<file path="config.mk">
export PLATFORM = asap7
export DESIGN_NAME = multi_ff_bank
export DESIGN_NICKNAME = d
export VERILOG_FILES = /design/src/rtl/multi_ff_bank.sv
export SDC_FILE = /design/constraint.sdc
export NUM_CORES = 1
export LEC_CHECK = 0
export BUFFER_PORTS_ARGS = -buffer_cell BUFx2_ASAP7_75t_R
export CORE_AREA = 1 1 6.9 8.6
export CORNER = TC
export DETAILED_ROUTE_END_ITERATION = 10
export DIE_AREA = 0 0 7.9 9.6
export GPL_TIMING_DRIVEN = 0
export PLACE_DENSITY_LB_ADDON = 0.25
export SLEW_MARGIN = 20
export SYNTH_ARGS = -nofsm -noshare
export SYNTH_HDL_FRONTEND = slang
export SYNTH_HIERARCHICAL = 1
export SYNTH_MINIMUM_KEEP_SIZE = 0
export SYNTH_SLANG_ARGS = --single-unit
</file>
<file path="constraint.sdc">
# times in ps, capacitances in fF
create_clock -name clk -period 496 [get_ports clk]
set_input_delay 49.6 -clock clk [delete_from_list [all_inputs] [get_ports clk]]
set_output_delay 49.6 -clock clk [all_outputs]
set_load 1 [all_outputs]
</file>
<file path="src/rtl/multi_ff_bank.sv">
// Bank of WIDTH flip-flops sharing one selectable type (JK/SR/D/T), with a change pulse and saturating change counter.
// Optional sticky SR-illegal flag is built only when MULTI_FF_BANK_ERR_EN is defined.
module multi_ff_lane (
  input  logic [1:0] mode,
  input  logic       a,
  input  logic       b,
  input  logic       q,
  output logic       q_next
);
  always_comb begin
    q_next = q;
    unique case (mode)
      2'b00: begin
        unique case ({a, b})
          2'b00: q_next = q;
          2'b01: q_next = 1'b0;
          2'b10: q_next = 1'b1;
          2'b11: q_next = ~q;
        endcase
      end
      2'b01: begin
        // S=R=1 is illegal for SR; the bit simply holds
        unique case ({a, b})
          2'b01:   q_next = 1'b0;
          2'b10:   q_next = 1'b1;
          default: q_next = q;
        endcase
      end
      2'b10: q_next = a;
      2'b11: q_next = q ^ a;
    endcase
  end
endmodule

module multi_ff_bank #(
  parameter int                    WIDTH   = 8,
  parameter int                    CNT_W   = 8,
  parameter logic [WIDTH-1:0]      RST_VAL = '0
) (
  input  logic             clk,
  input  logic             rst,
  input  logic             en,
  input  logic [1:0]       mode,
  input  logic [WIDTH-1:0] a,
  input  logic [WIDTH-1:0] b,
  input  logic             clr,
  output logic [WIDTH-1:0] q,
  output logic [WIDTH-1:0] qn,
  output logic             chg,
  output logic [CNT_W-1:0] cnt,
  output logic             err
);
  localparam logic [CNT_W-1:0] CNT_MAX = {CNT_W{1'b1}};

  logic [WIDTH-1:0] q_next;
  logic             chg_set;

  genvar i;
  generate
    for (i = 0; i < WIDTH; i++) begin : g_lane
      multi_ff_lane u_lane (
        .mode   (mode),
        .a      (a[i]),
        .b      (b[i]),
        .q      (q[i]),
        .q_next (q_next[i])
      );
    end
  endgenerate

  assign chg_set = en & (|(q_next ^ q));
  assign qn      = ~q;

  always_ff @(posedge clk or posedge rst) begin
    if (rst) begin
      q   <= RST_VAL;
      chg <= 1'b0;
    end else begin
      if (en) q <= q_next;
      chg <= chg_set;
    end
  end

  always_ff @(posedge clk or posedge rst) begin
    if (rst)                            cnt <= '0;
    else if (clr)                       cnt <= '0;
    else if (chg_set && cnt != CNT_MAX) cnt <= cnt + 1'b1;
  end

`ifdef MULTI_FF_BANK_ERR_EN
  always_ff @(posedge clk or posedge rst) begin
    if (rst)                                   err <= 1'b0;
    else if (clr)                              err <= 1'b0;
    else if (en && mode == 2'b01 && |(a & b))  err <= 1'b1;
  end
`else
  assign err = 1'b0;
`endif
endmodule

</file>
==> impl_metrics.py, run 1 <==
metrics = {
    "run_status": {
        "status": "completed",
    },
    "floorplanning": {
        "initial_core_util_pct": 49.07,
        "fp.dieH_um": 9.600,
        "io_pins": 48,
        "num_rows": 27,
        "fp.dieW_um": 7.900,
        "core_um2": 42.52,
        "die_area_um2": 75.84,
    },
    "cells_and_area": {
        "nNetsFinal": 274,
        "drive_above_1_share_pct": 44.62,
        "finalInstanceArea_um2": 26.71,
        "antenna_cells": 0,
        "syn2layout_area_growth_pct": 28.02,
    },
    "grt": {
        "grt.busiest_layer": "M3",
        "grt_pass1_wl_um": 685,
        "grt_pass1_vias": 1712,
        "overflow": 0,
        "use_m2_pct": 13.88,
        "grt_max_degree": 25,
        "grtUsageTotal_pct": 6.930,
        "grt_use_m4_pct": 2.503,
        "use_m3_pct": 15.08,
    },
    "sta": {
        "clock.fmax_mhz": 2475,
        "setup_ws_ps": 91.91,
        "fin_crit_sh_pct": 81.47,
        "setup_viol": 0,
        "fin_setup_tns_ps": 0,
        "finalMaxSlewViolations": 0,
        "max_slew.worst_pin.slew_ps": 149.1,
        "maxSlewHeadroom_pct": 53.42,
        "grt_setup_unrepaired": "no",
        "finalCriticalPeriod_ps": 404.1,
        "skew_ps": 3.225,
        "hold_violations": 0,
    },
    "cts": {
        "cts_buffers": 3,
        "cts_root_buffer": "BUFx2",
        "cts_sinks": 17,
        "htree_levels": 1,
        "path_clk_slew_ps": 30,
        "worstSkewPairLatency_ps": 44,
        "cts_tree": "built",
        "cts_buffer_depth": 2,
        "cts_setup_buffers": 0,
        "ctsHoldBuffers": 0,
        "cts_resized": 0,
    },
    "worst_setup_path": {
        "cp_max_fo": 10,
        "crit_buf_inv": 3,
        "path_class": "flip-flop to flip-flop",
        "cp_common_cell": "OA211x2",
        "cp_top_family": "simple AND/OR/NAND/NOR gates",
        "slowest_delay_ps": 73,
        "required_ps": 524,
        "r2r_slack_ps": 92,
        "regToRegStartpoint": "q[4]",
        "startpoint_type": "flip-flop",
        "rr_endpoint": "cnt[5]",
        "reg2regPathDepth": 11,
        "cp-end-kind": "flip-flop",
        "path_cells": "INVx1, INVx2, OA21x2, OR3x1, OA211x2, XNOR2x2, OR4x1, OA211x2, BUFx12f, NAND2x2, AND3x2",
        "slowest_stage": "DFFASRHQNx1",
        "crit_arrival_ps": 432,
    },
    "detailed_routing": {
        "wirelength_um": 398,
        "firstDrtPassIters": 2,
        "routedWlPerCell_um": 1.305,
        "drcViolationCount": 0,
        "ant_nets": 0,
        "via_per_inst": 5.675,
        "vias": 1731,
        "first_iter_violations": 16,
    },
    "synthesis": {
        "ys_seq_area_share_pct": 30.89,
        "synth.avg_cell_area_um2": 0.1122,
        "yosys_warnings": 40,
        "netlist_instances": 186,
        "ys_types": 23,
        "yosysTopAreaCellShare_pct": 30.89,
        "synth_seq_cells": 17,
        "netlist_area_um2": 20.86,
        "yosys.area.top_type": "DFFASRHQNx1",
        "yosys-top-cells-area": "DFFASRHQNx1 31%, OA21x2 13%, INVx1 9.0%",
    },
    "placed_design": {
        "hpwlAfterDp_um": 326.9,
        "pre_cts_slack_ps": 87.20,
        "place_congestion": 0.5202,
        "numPortBuffers": 45,
        "dpl_cell_area_um2": 26.42,
    },
    "hold_path": {
        "hold_depth": 3,
        "hp-start": "clr",
        "hold_end": "cnt[0]",
        "hold_class": "input pin to flip-flop",
    },
    "power": {
        "power-per-cell-area_nw_per_um2": 4365,
        "p_sw_share_pct": 36.97,
        "p_switching_mw": 0.04311,
        "p_leak_nw": 19.17,
        "comb_power_share_pct": 50.1,
        "p_int_mw": 0.07346,
        "ir_drop_uv": 2050,
        "clkPwrFrac_pct": 17.9,
        "pwr-share-seq_pct": 32.0,
    },
    "run": {
        "max_cap_viol_count": 0,
    },
}
==> cell families (layout without fill, tap and decap cells) <==
group | count (synthesis) | count (layout) | synth area share [%]
AOI/OAI and AO/OA | 51 | 51 | 25.72
xor gates and xnor gates | 8 | 8 | 6.150
buffers and inverters | 55 | 104 | 13.56
DFF | 17 | 17 | 30.89
other | 2 | 18 | 0.4193
and+or+nand+nor | 53 | 53 | 23.27
==> state kept, by name (all words and copies together), names as in the netlist <==
signal and count:
cnt 8, chg 1, q 8
==> cells in the final DEF (no fill, tap or decap) <==
cell type	n
NOR2x1	4
INVx1	43
BUFx2	52
AND4x1	1
OR5x1	1
NAND2x2	1
OR4x1	3
NAND2x1	11
OR3x1	8
XNOR2x2	8
OA211x2	9
TIEHIx1	17
INVx2	8
OAI21x1	8
AND2x2	2
BUFx12f	1
AO21x1	7
DFFASRHQNx1	17
AOI21x1	1
OA21x2	26
AND3x1	17
TIELOx1	1
AND3x2	5
==> power by group through the flow <==
stage	logic, mW	registers (mW)	clock network [mW]
finish	0.0584	0.0373	0.0209
global placement	0.0583	0.0384	0
floorplan	0.0430	0.0383	0
CTS	0.0587	0.0374	0.0212
detailed placement	0.0586	0.0384	0
global route	0.0618	0.0377	0.0222
==> cell usage after synthesis <==
master / count
AND3x1: 17
INVx2: 8
NAND2x2: 1
AOI21x1: 1
BUFx2: 3
AO21x1: 7
XNOR2x2: 8
TIELOx1: 1
NAND2x1: 11
TIEHIx1: 1
OA211x2: 9
AND2x2: 2
AND3x2: 5
DFFASRHQNx1: 17
NOR2x1: 4
INVx1: 43
AND4x1: 1
OR3x1: 8
BUFx12f: 1
OA21x2: 26
OR4x1: 3
OR5x1: 1
OAI21x1: 8
==> area by class of cell <==
class / count / area, µm²
well taps: 54 / 1.575
flip-flops and latches: 17 / 6.444
tie cells: 18 / 0.7873
repair buffers: 45 / 3.281
fillers: 261 / 15.80
inverters: 51 / 2.347
multi-input cells: 112 / 11.50
clock buffers: 4 / 0.2916
plain buffers: 4 / 0.4811
==> worst reg2reg max path, stage by stage, from the launching register on <==
cell and delay (ps):
DFFASRHQNx1 73, INVx1 32, INVx2 13, OA21x2 24
OR3x1 28, OA211x2 40, XNOR2x2 28, OR4x1 42
OA211x2 43, BUFx12f 26, NAND2x2 11, AND3x2 28
==> per-layer routing <==
| layer | wire (µm) | part of all wire, % | up-vias |
|---|---|---|---|
| M1 | - | - | 713 |
| M2 | 145 | 36 | 922 |
| M3 | 205 | 52 | 73 |
| M4 | 32 | 8.0 | 23 |
| M5 | 14 | 3.5 | 0 |
| M6 | 0 | 0 | 0 |
| M7 | 0 | 0 | - |
==> how the worst max path moves through the flow <==
| stage | from | end | slack, ps | depth (start not counted) |
|---|---|---|---|---|
| 2_1_floorplan | q[2] | cnt[1] | 110 | 11 |
| 3_3_place_gp | mode[0] | cnt[4] | 88 | 10 |
| 3_5_place_dp | mode[0] | cnt[1] | 87 | 10 |
| 4_1_cts | q[4] | cnt[5] | 90 | 11 |
| 5_1_grt | q[2] | cnt[2] | 78 | 11 |
| 6_report | q[4] | cnt[5] | 92 | 11 |
==> metrics by stage <==
stage / instances / util, % / hold WS (ps) / power [mW]
after detailed placement: 301 / 62.14 / 80.71 / 0.09696
after global routing: 305 / 62.83 / 25.40 / 0.1217
after global placement: 301 / 62.14 / 80.47 / 0.09665
after CTS: 305 / 62.83 / 26.80 / 0.1174
after floorplan: 202 / - / 58.40 / 0.08126
final: 305 / 62.83 / 27.69 / 0.1166
Power figures use the tool's default switching activity.
==> run 2: changes to the inputs <==
--- a/config.mk
+++ b/config.mk
@@ -5,11 +5,12 @@
 export SDC_FILE = /design/constraint.sdc
 export NUM_CORES = 1
 export LEC_CHECK = 0
+export ABC_AREA = 1
 export BUFFER_PORTS_ARGS = -buffer_cell BUFx2_ASAP7_75t_R
-export CORE_AREA = 1 1 6.9 8.6
+export CORE_AREA = 1 1 8 9.9
 export CORNER = TC
 export DETAILED_ROUTE_END_ITERATION = 10
-export DIE_AREA = 0 0 7.9 9.6
+export DIE_AREA = 0 0 9 10.9
 export GPL_TIMING_DRIVEN = 0
 export PLACE_DENSITY_LB_ADDON = 0.25
 export SLEW_MARGIN = 20
==> constraint.sdc (replaced) <==
# times in ps, capacitances in fF
create_clock -name clk -period 365 [get_ports clk]
set_input_delay 36.5 -clock clk [delete_from_list [all_inputs] [get_ports clk]]
set_output_delay 36.5 -clock clk [all_outputs]
set_load 1 [all_outputs]
==> impl_metrics.py, run 2 <==
metrics = {
    "run_status": {
        "status": "completed",
    },
    "cts": {
        "cts_buffers": 3,
        "cts_sinks": 17,
        "worstSkewPairLatency_ps": 46,
        "htree_levels": 1,
        "cts_root_buffer": "BUFx2",
        "cts_buffer_depth": 2,
        "cts_tree": "built",
        "path_clk_slew_ps": 34,
        "ctsHoldBuffers": 0,
    },
    "worst_setup_path": {
        "required_ps": 399,
        "r2r_slack_ps": 15,
        "crit_arrival_ps": 384,
        "startpoint_type": "flip-flop",
        "crit_end": "cnt[4]",
        "path_class": "flip-flop to flip-flop",
        "reg2regPathDepth": 13,
        "cp-end-kind": "flip-flop",
        "rr_endpoint": "cnt[4]",
        "regToRegStartpoint": "q[3]",
        "cp_max_fo": 6,
        "startpoint": "q[3]",
    },
    "synthesis": {
        "ys_seq_area_share_pct": 21.88,
        "ys.flop_type": "DFFASRHQNx1",
        "yosys_warnings": 40,
        "yosys.area.top_type": "DFFASRHQNx1",
        "netlist_area_um2": 29.45,
        "ys_types": 26,
        "synth.avg_cell_area_um2": 0.1192,
        "synth_seq_cells": 17,
        "synthTopCellsByCount": "44 x INVx1, 32 x NAND2x1, 29 x AOI21x1",
        "async_flop_share_pct": 100.0,
        "yosys-top-cells-area": "DFFASRHQNx1 22%, AOI21x1 11%, NAND2x1 9.5%",
        "netlist_instances": 247,
        "yosysTopAreaCellShare_pct": 21.88,
        "yosysMostFrequentCell": "INVx1",
    },
    "grt": {
        "grtUsageTotal_pct": 6.169,
        "grt_max_degree": 25,
        "grt_pass1_wl_um": 795,
        "grt_pass1_vias": 2056,
        "overflow": 0,
    },
    "sta": {
        "finalCriticalPeriod_ps": 350.3,
        "setup_ws_ps": 14.74,
        "hold_violations": 0,
        "setup_viol": 0,
        "maxSlewHeadroom_pct": 52.58,
        "skew_ps": 5.030,
        "finalMaxSlewViolations": 0,
        "clock.fmax_mhz": 2855,
        "grt_setup_unrepaired": "no",
        "max_slew.worst_pin.slew_ps": 151.7,
        "fin_crit_sh_pct": 95.96,
        "fin_setup_tns_ps": 0,
    },
    "placed_design": {
        "pre_cts_slack_ps": -13.49,
        "numPortBuffers": 44,
        "place_congestion": 0.5270,
        "hpwlAfterDp_um": 382.4,
    },
    "detailed_routing": {
        "ant_nets": 0,
        "firstDrtPassIters": 2,
        "routedWlPerCell_um": 1.205,
        "via_per_inst": 5.443,
        "vias": 2101,
        "drcViolationCount": 0,
        "first_iter_violations": 29,
        "wirelength_um": 465,
    },
    "cells_and_area": {
        "syn2layout_area_growth_pct": 24.31,
        "final_cell_mix": "51 x BUFx2, 44 x INVx1, 32 x NAND2x1",
        "nNetsFinal": 345,
        "reg_top3": "cnt x8, q x8, chg x1",
        "antenna_cells": 0,
        "layout_commonest_cell": "BUFx2",
        "drive_above_1_share_pct": 36.96,
    },
    "power": {
        "p_leak_nw": 25.77,
        "ir_drop_uv": 1644,
        "power-per-cell-area_nw_per_um2": 6173,
    },
    "floorplanning": {
        "num_rows": 32,
        "initial_core_util_pct": 48.93,
        "fp.dieH_um": 10.90,
        "core_um2": 60.19,
        "fp.dieW_um": 9,
        "die_area_um2": 98.10,
        "io_pins": 48,
    },
    "hold_path": {
        "hold_class": "input pin to flip-flop",
    },
    "run": {
        "max_cap_viol_count": 0,
    },
}
-- run 2: changes by cell type in the layout (fill, tap and decap cells not counted), moves of 7 or more --
cell / previous run / this run
OA211x2: 9 / 0
OAI21x1: 8 / 15
NOR3x1: 0 / 8
BUFx3: 0 / 12
AOI21x1: 1 / 29
NAND2x1: 11 / 32
AND3x1: 17 / 2
NAND2x2: 1 / 11
NOR2x1: 4 / 26
XOR2x2: 0 / 12
OA21x2: 26 / 1
AND2x4: 0 / 8
OR3x1: 8 / 1
-- run 2: where the power goes --
part	switching [mW]	internal [mW]	leakage [nW]
registers	0.00449	0.0449	2.69
clock network	0.0188	0.0199	0.512
logic	0.0722	0.0657	22.6
-- run 2: through the flow --
stage	utilization, %	hold WS, ps	power, mW	instance area [µm²]	instances
final	60.83	3.914	0.2260	36.61	386
after global routing	60.83	2.519	0.2360	36.61	386
after CTS	60.10	3.441	0.2235	36.17	381
after detailed placement	58.53	60.80	0.1804	35.23	371
after global placement	58.53	61.05	0.1793	35.23	371
after floorplan	-	49.68	0.1547	30.15	263
-- run 2: layer usage --
layer  wire length (µm)  vias to the layer above  global-route usage, %
M1                    -                      879                      -
M2                  161                     1120                  12.17
M3                  241                       75                  13.05
M4                   42                       27                  2.635
M5                   19                        0                  2.120
M6                    0                        0                      0
M7                    0                        -                      0
-- run 2: worst min path at each step --
stage          start      to  slack [ps]  depth (start not counted)
2_1_floorplan    rst     chg          50                          1
3_3_place_gp     clr  cnt[2]          61                          2
3_5_place_dp     clr  cnt[2]          61                          2
4_1_cts          clr  cnt[2]           3                          2
5_1_grt          clr  cnt[2]           3                          2
6_report         clr  cnt[2]           4                          2
-- run 2: cells by family (layout without fill, tap and decap cells) --
| kind of cell | count (synthesis) | in the layout | share of synthesized area, % |
|---|---|---|---|
| xor+xnor | 20 | 20 | 10.89 |
| other cells | 2 | 18 | 0.2970 |
| flops | 17 | 17 | 21.88 |
| simple gates | 97 | 97 | 36.88 |
| compound gates | 53 | 53 | 20.15 |
| buf+inv | 58 | 117 | 9.901 |
-- run 2: area by class of cell --
class | count | area [µm²]
fill | 365 | 23.58
multi-input combinational | 170 | 20.00
sequential | 17 | 6.444
timing repair buffer | 55 | 4.170
inverter | 52 | 2.391
tap | 64 | 1.866
tie | 18 | 0.7873
buffer | 6 | 0.5249
clock buffer | 4 | 0.4228
-- run 2: what timing repair did --
action	4_1_cts	5_1_grt
setup buffers	6	5
resized for setup	0	0
endpoints found under the setup margin	3	4
-- run 2: worst max-delay path, cell delays in order, from the launching register on --
cell and delay (ps):
DFFASRHQNx1 75, INVx1 32, INVx1 20, NOR3x1 16, AOI21x1 27, NAND2x2 15
XOR2x2 35, NAND2x1 10, NOR2x1 12, AOI21x1 13, BUFx6f 22, AOI21x1 23
NAND2x1 19, NAND2x2 15
==> run 3: changes to the inputs <==
--- a/config.mk
+++ b/config.mk
@@ -5,12 +5,12 @@
 export SDC_FILE = /design/constraint.sdc
 export NUM_CORES = 1
 export LEC_CHECK = 0
-export ABC_AREA = 1
+export ABC_AREA = 0
 export BUFFER_PORTS_ARGS = -buffer_cell BUFx2_ASAP7_75t_R
-export CORE_AREA = 1 1 8 9.9
+export CORE_AREA = 1 1 6.5 9.4
 export CORNER = TC
 export DETAILED_ROUTE_END_ITERATION = 10
-export DIE_AREA = 0 0 9 10.9
+export DIE_AREA = 0 0 7.5 10.4
 export GPL_TIMING_DRIVEN = 0
 export PLACE_DENSITY_LB_ADDON = 0.25
 export SLEW_MARGIN = 20
==> impl_metrics.py, run 3 (synthesis gave the netlist of run 1 again) <==
metrics = {
    "placed_design": {
        "place_congestion": 0.5179,
        "numPortBuffers": 45,
        "pre_cts_slack_ps": -28.06,
        "hpwlAfterDp_um": 333.7,
        "dpl_cell_area_um2": 26.71,
        "dp_cells": 307,
    },
    "grt": {
        "grt_max_degree": 25,
        "grtUsageTotal_pct": 6.950,
        "grt_pass1_wl_um": 737,
        "overflow": 0,
        "grt_pass1_vias": 1894,
    },
    "cells_and_area": {
        "antenna_cells": 0,
        "drive_above_1_share_pct": 52.38,
        "reg_top3": "cnt x8, q x8, chg x1",
        "layoutNonFillerInstCount": 333,
        "finalInstanceArea_um2": 29.19,
        "syn2layout_area_growth_pct": 39.90,
        "nNetsFinal": 296,
        "final_cell_mix": "52 x BUFx2, 35 x INVx1, 26 x OA21x2",
        "layout_commonest_cell": "BUFx2",
    },
    "worst_setup_path": {
        "startpoint_type": "flip-flop",
        "r2r_slack_ps": -17,
        "crit_end": "cnt[5]",
        "required_ps": 394,
        "cp_max_fo": 5,
        "slowest_delay_ps": 74,
        "slowest_stage": "DFFASRHQNx1",
        "path_cells": "INVx2, INVx2, OA21x2, OR3x1, OA211x2, XNOR2x2, OR4x1, OA211x2, BUFx12f, NAND2x2, AND3x2",
        "startpoint": "q[0]",
        "regToRegStartpoint": "q[0]",
        "crit_arrival_ps": 411,
        "cp_top_family": "compound AO/OA/AOI/OAI gates",
        "path_class": "flip-flop to flip-flop",
        "cp-end-kind": "flip-flop",
        "crit_buf_inv": 3,
        "rr_endpoint": "cnt[5]",
        "reg2regPathDepth": 11,
        "path_depth": 11,
    },
    "detailed_routing": {
        "routedWlPerCell_um": 1.327,
        "first_iter_violations": 34,
        "drcViolationCount": 0,
        "wirelength_um": 442,
        "via_per_inst": 5.429,
        "firstDrtPassIters": 3,
        "vias": 1808,
        "ant_nets": 0,
    },
    "floorplanning": {
        "fp.dieH_um": 10.40,
        "die_area_um2": 78.00,
        "core_um2": 44.18,
        "fp.dieW_um": 7.500,
        "num_rows": 30,
        "initial_core_util_pct": 47.23,
        "io_pins": 48,
    },
    "sta": {
        "finalCriticalPeriod_ps": 382.1,
        "finalMaxSlewViolations": 0,
        "grt_setup_unrepaired": "yes",
        "setup_viol": 7,
        "skew_ps": 3.873,
        "fin_crit_sh_pct": 104.7,
        "clock.fmax_mhz": 2617,
        "setup_ws_ps": -17.06,
        "maxSlewHeadroom_pct": 55.26,
        "hold_violations": 0,
        "max_slew.worst_pin.slew_ps": 143.2,
    },
    "power": {
        "ir_drop_uv": 2566,
        "fin_total_pwr_mw": 0.1779,
        "p_int_mw": 0.1141,
        "p_sw_share_pct": 35.86,
        "clkPwrFrac_pct": 15.9,
        "p_leak_nw": 22.20,
        "comb_power_share_pct": 55.9,
        "pwr-share-seq_pct": 28.2,
        "power-per-cell-area_nw_per_um2": 6096,
        "p_switching_mw": 0.06380,
    },
    "run": {
        "max_cap_viol_count": 0,
    },
    "cts": {
        "path_clk_slew_ps": 30,
        "ctsHoldBuffers": 0,
        "worstSkewPairLatency_ps": 44,
        "cts_buffers": 3,
        "cts_tree": "built",
        "cts_sinks": 17,
        "cts_buffer_depth": 2,
        "cts_root_buffer": "BUFx2",
        "htree_levels": 1,
    },
    "run_status": {
        "failed_checks": "negative setup slack",
        "status": "complete, but fails checks",
    },
    "hold_path": {
        "hold_class": "input pin to flip-flop",
    },
}
[run 3: worst reg2reg max path, delay by kind of cell, from the launching register on]
family                    cells  stage delay [ps]
AOI/OAI and AO/OA             3              107
and+or+nand+nor               4              107
DFF                           1               74
buffers and inverters         3               51
xor gates and xnor gates      1               28
[run 3: area by class of cell]
cell class / count / area [µm²]
tap: 60 / 1.750
tie: 18 / 0.7873
timing repair buffer: 67 / 5.409
inverter: 51 / 2.464
fill: 277 / 14.99
multi-input combinational: 112 / 11.56
sequential: 17 / 6.444
clock buffer: 4 / 0.2916
buffer: 4 / 0.4811
[run 3: worst min path at each step]
stage	startpoint	end	slack [ps]	cells past startpoint
4_1_cts	clr	cnt[0]	15	3
5_1_grt	clr	cnt[0]	14	3
3_5_place_dp	clr	cnt[0]	69	3
6_report	clr	cnt[0]	15	3
3_3_place_gp	clr	cnt[0]	68	3
2_1_floorplan	clr	cnt[0]	45	2
[run 3: stage by stage]
stage / setup TNS (ps) / util [%] / hold slack (ps)
after floorplan: -60.20 / - / 45.30
after global placement: -163.8 / 60.46 / 68.36
after detailed placement: -172.7 / 60.46 / 68.99
after CTS: -88.61 / 65.68 / 14.54
after global routing: -153.0 / 66.07 / 14.04
final: -101.7 / 66.07 / 15.04
[run 3: power by group through the flow]
| stage | Sequential, mW | Combinational (mW) | Clock (mW) |
|---|---|---|---|
| after global routing | 0.0506 | 0.104 | 0.0297 |
| after floorplan | 0.0530 | 0.0586 | 0 |
| after CTS | 0.0504 | 0.0981 | 0.0284 |
| after detailed placement | 0.0532 | 0.0800 | 0 |
| after global placement | 0.0531 | 0.0796 | 0 |
| final | 0.0502 | 0.0994 | 0.0282 |
[run 3: routing by layer]
| metal | GRT usage (%) | vias up | routed length, µm |
|---|---|---|---|
| M1 | - | 757 | - |
| M2 | 11.10 | 950 | 143 |
| M3 | 16.83 | 74 | 246 |
| M4 | 2.440 | 27 | 29 |
| M5 | 2.880 | 0 | 22 |
| M6 | 0 | 0 | 0 |
| M7 | 0 | - | 0 |
[run 3: repair_timing]
action                                  in CTS  in global routing
gates resized for setup                      2                  0
gates cloned                                 1                  0
endpoints found under the setup margin       7                  7
setup buffers                               19                  2
pin swaps                                   16                  3
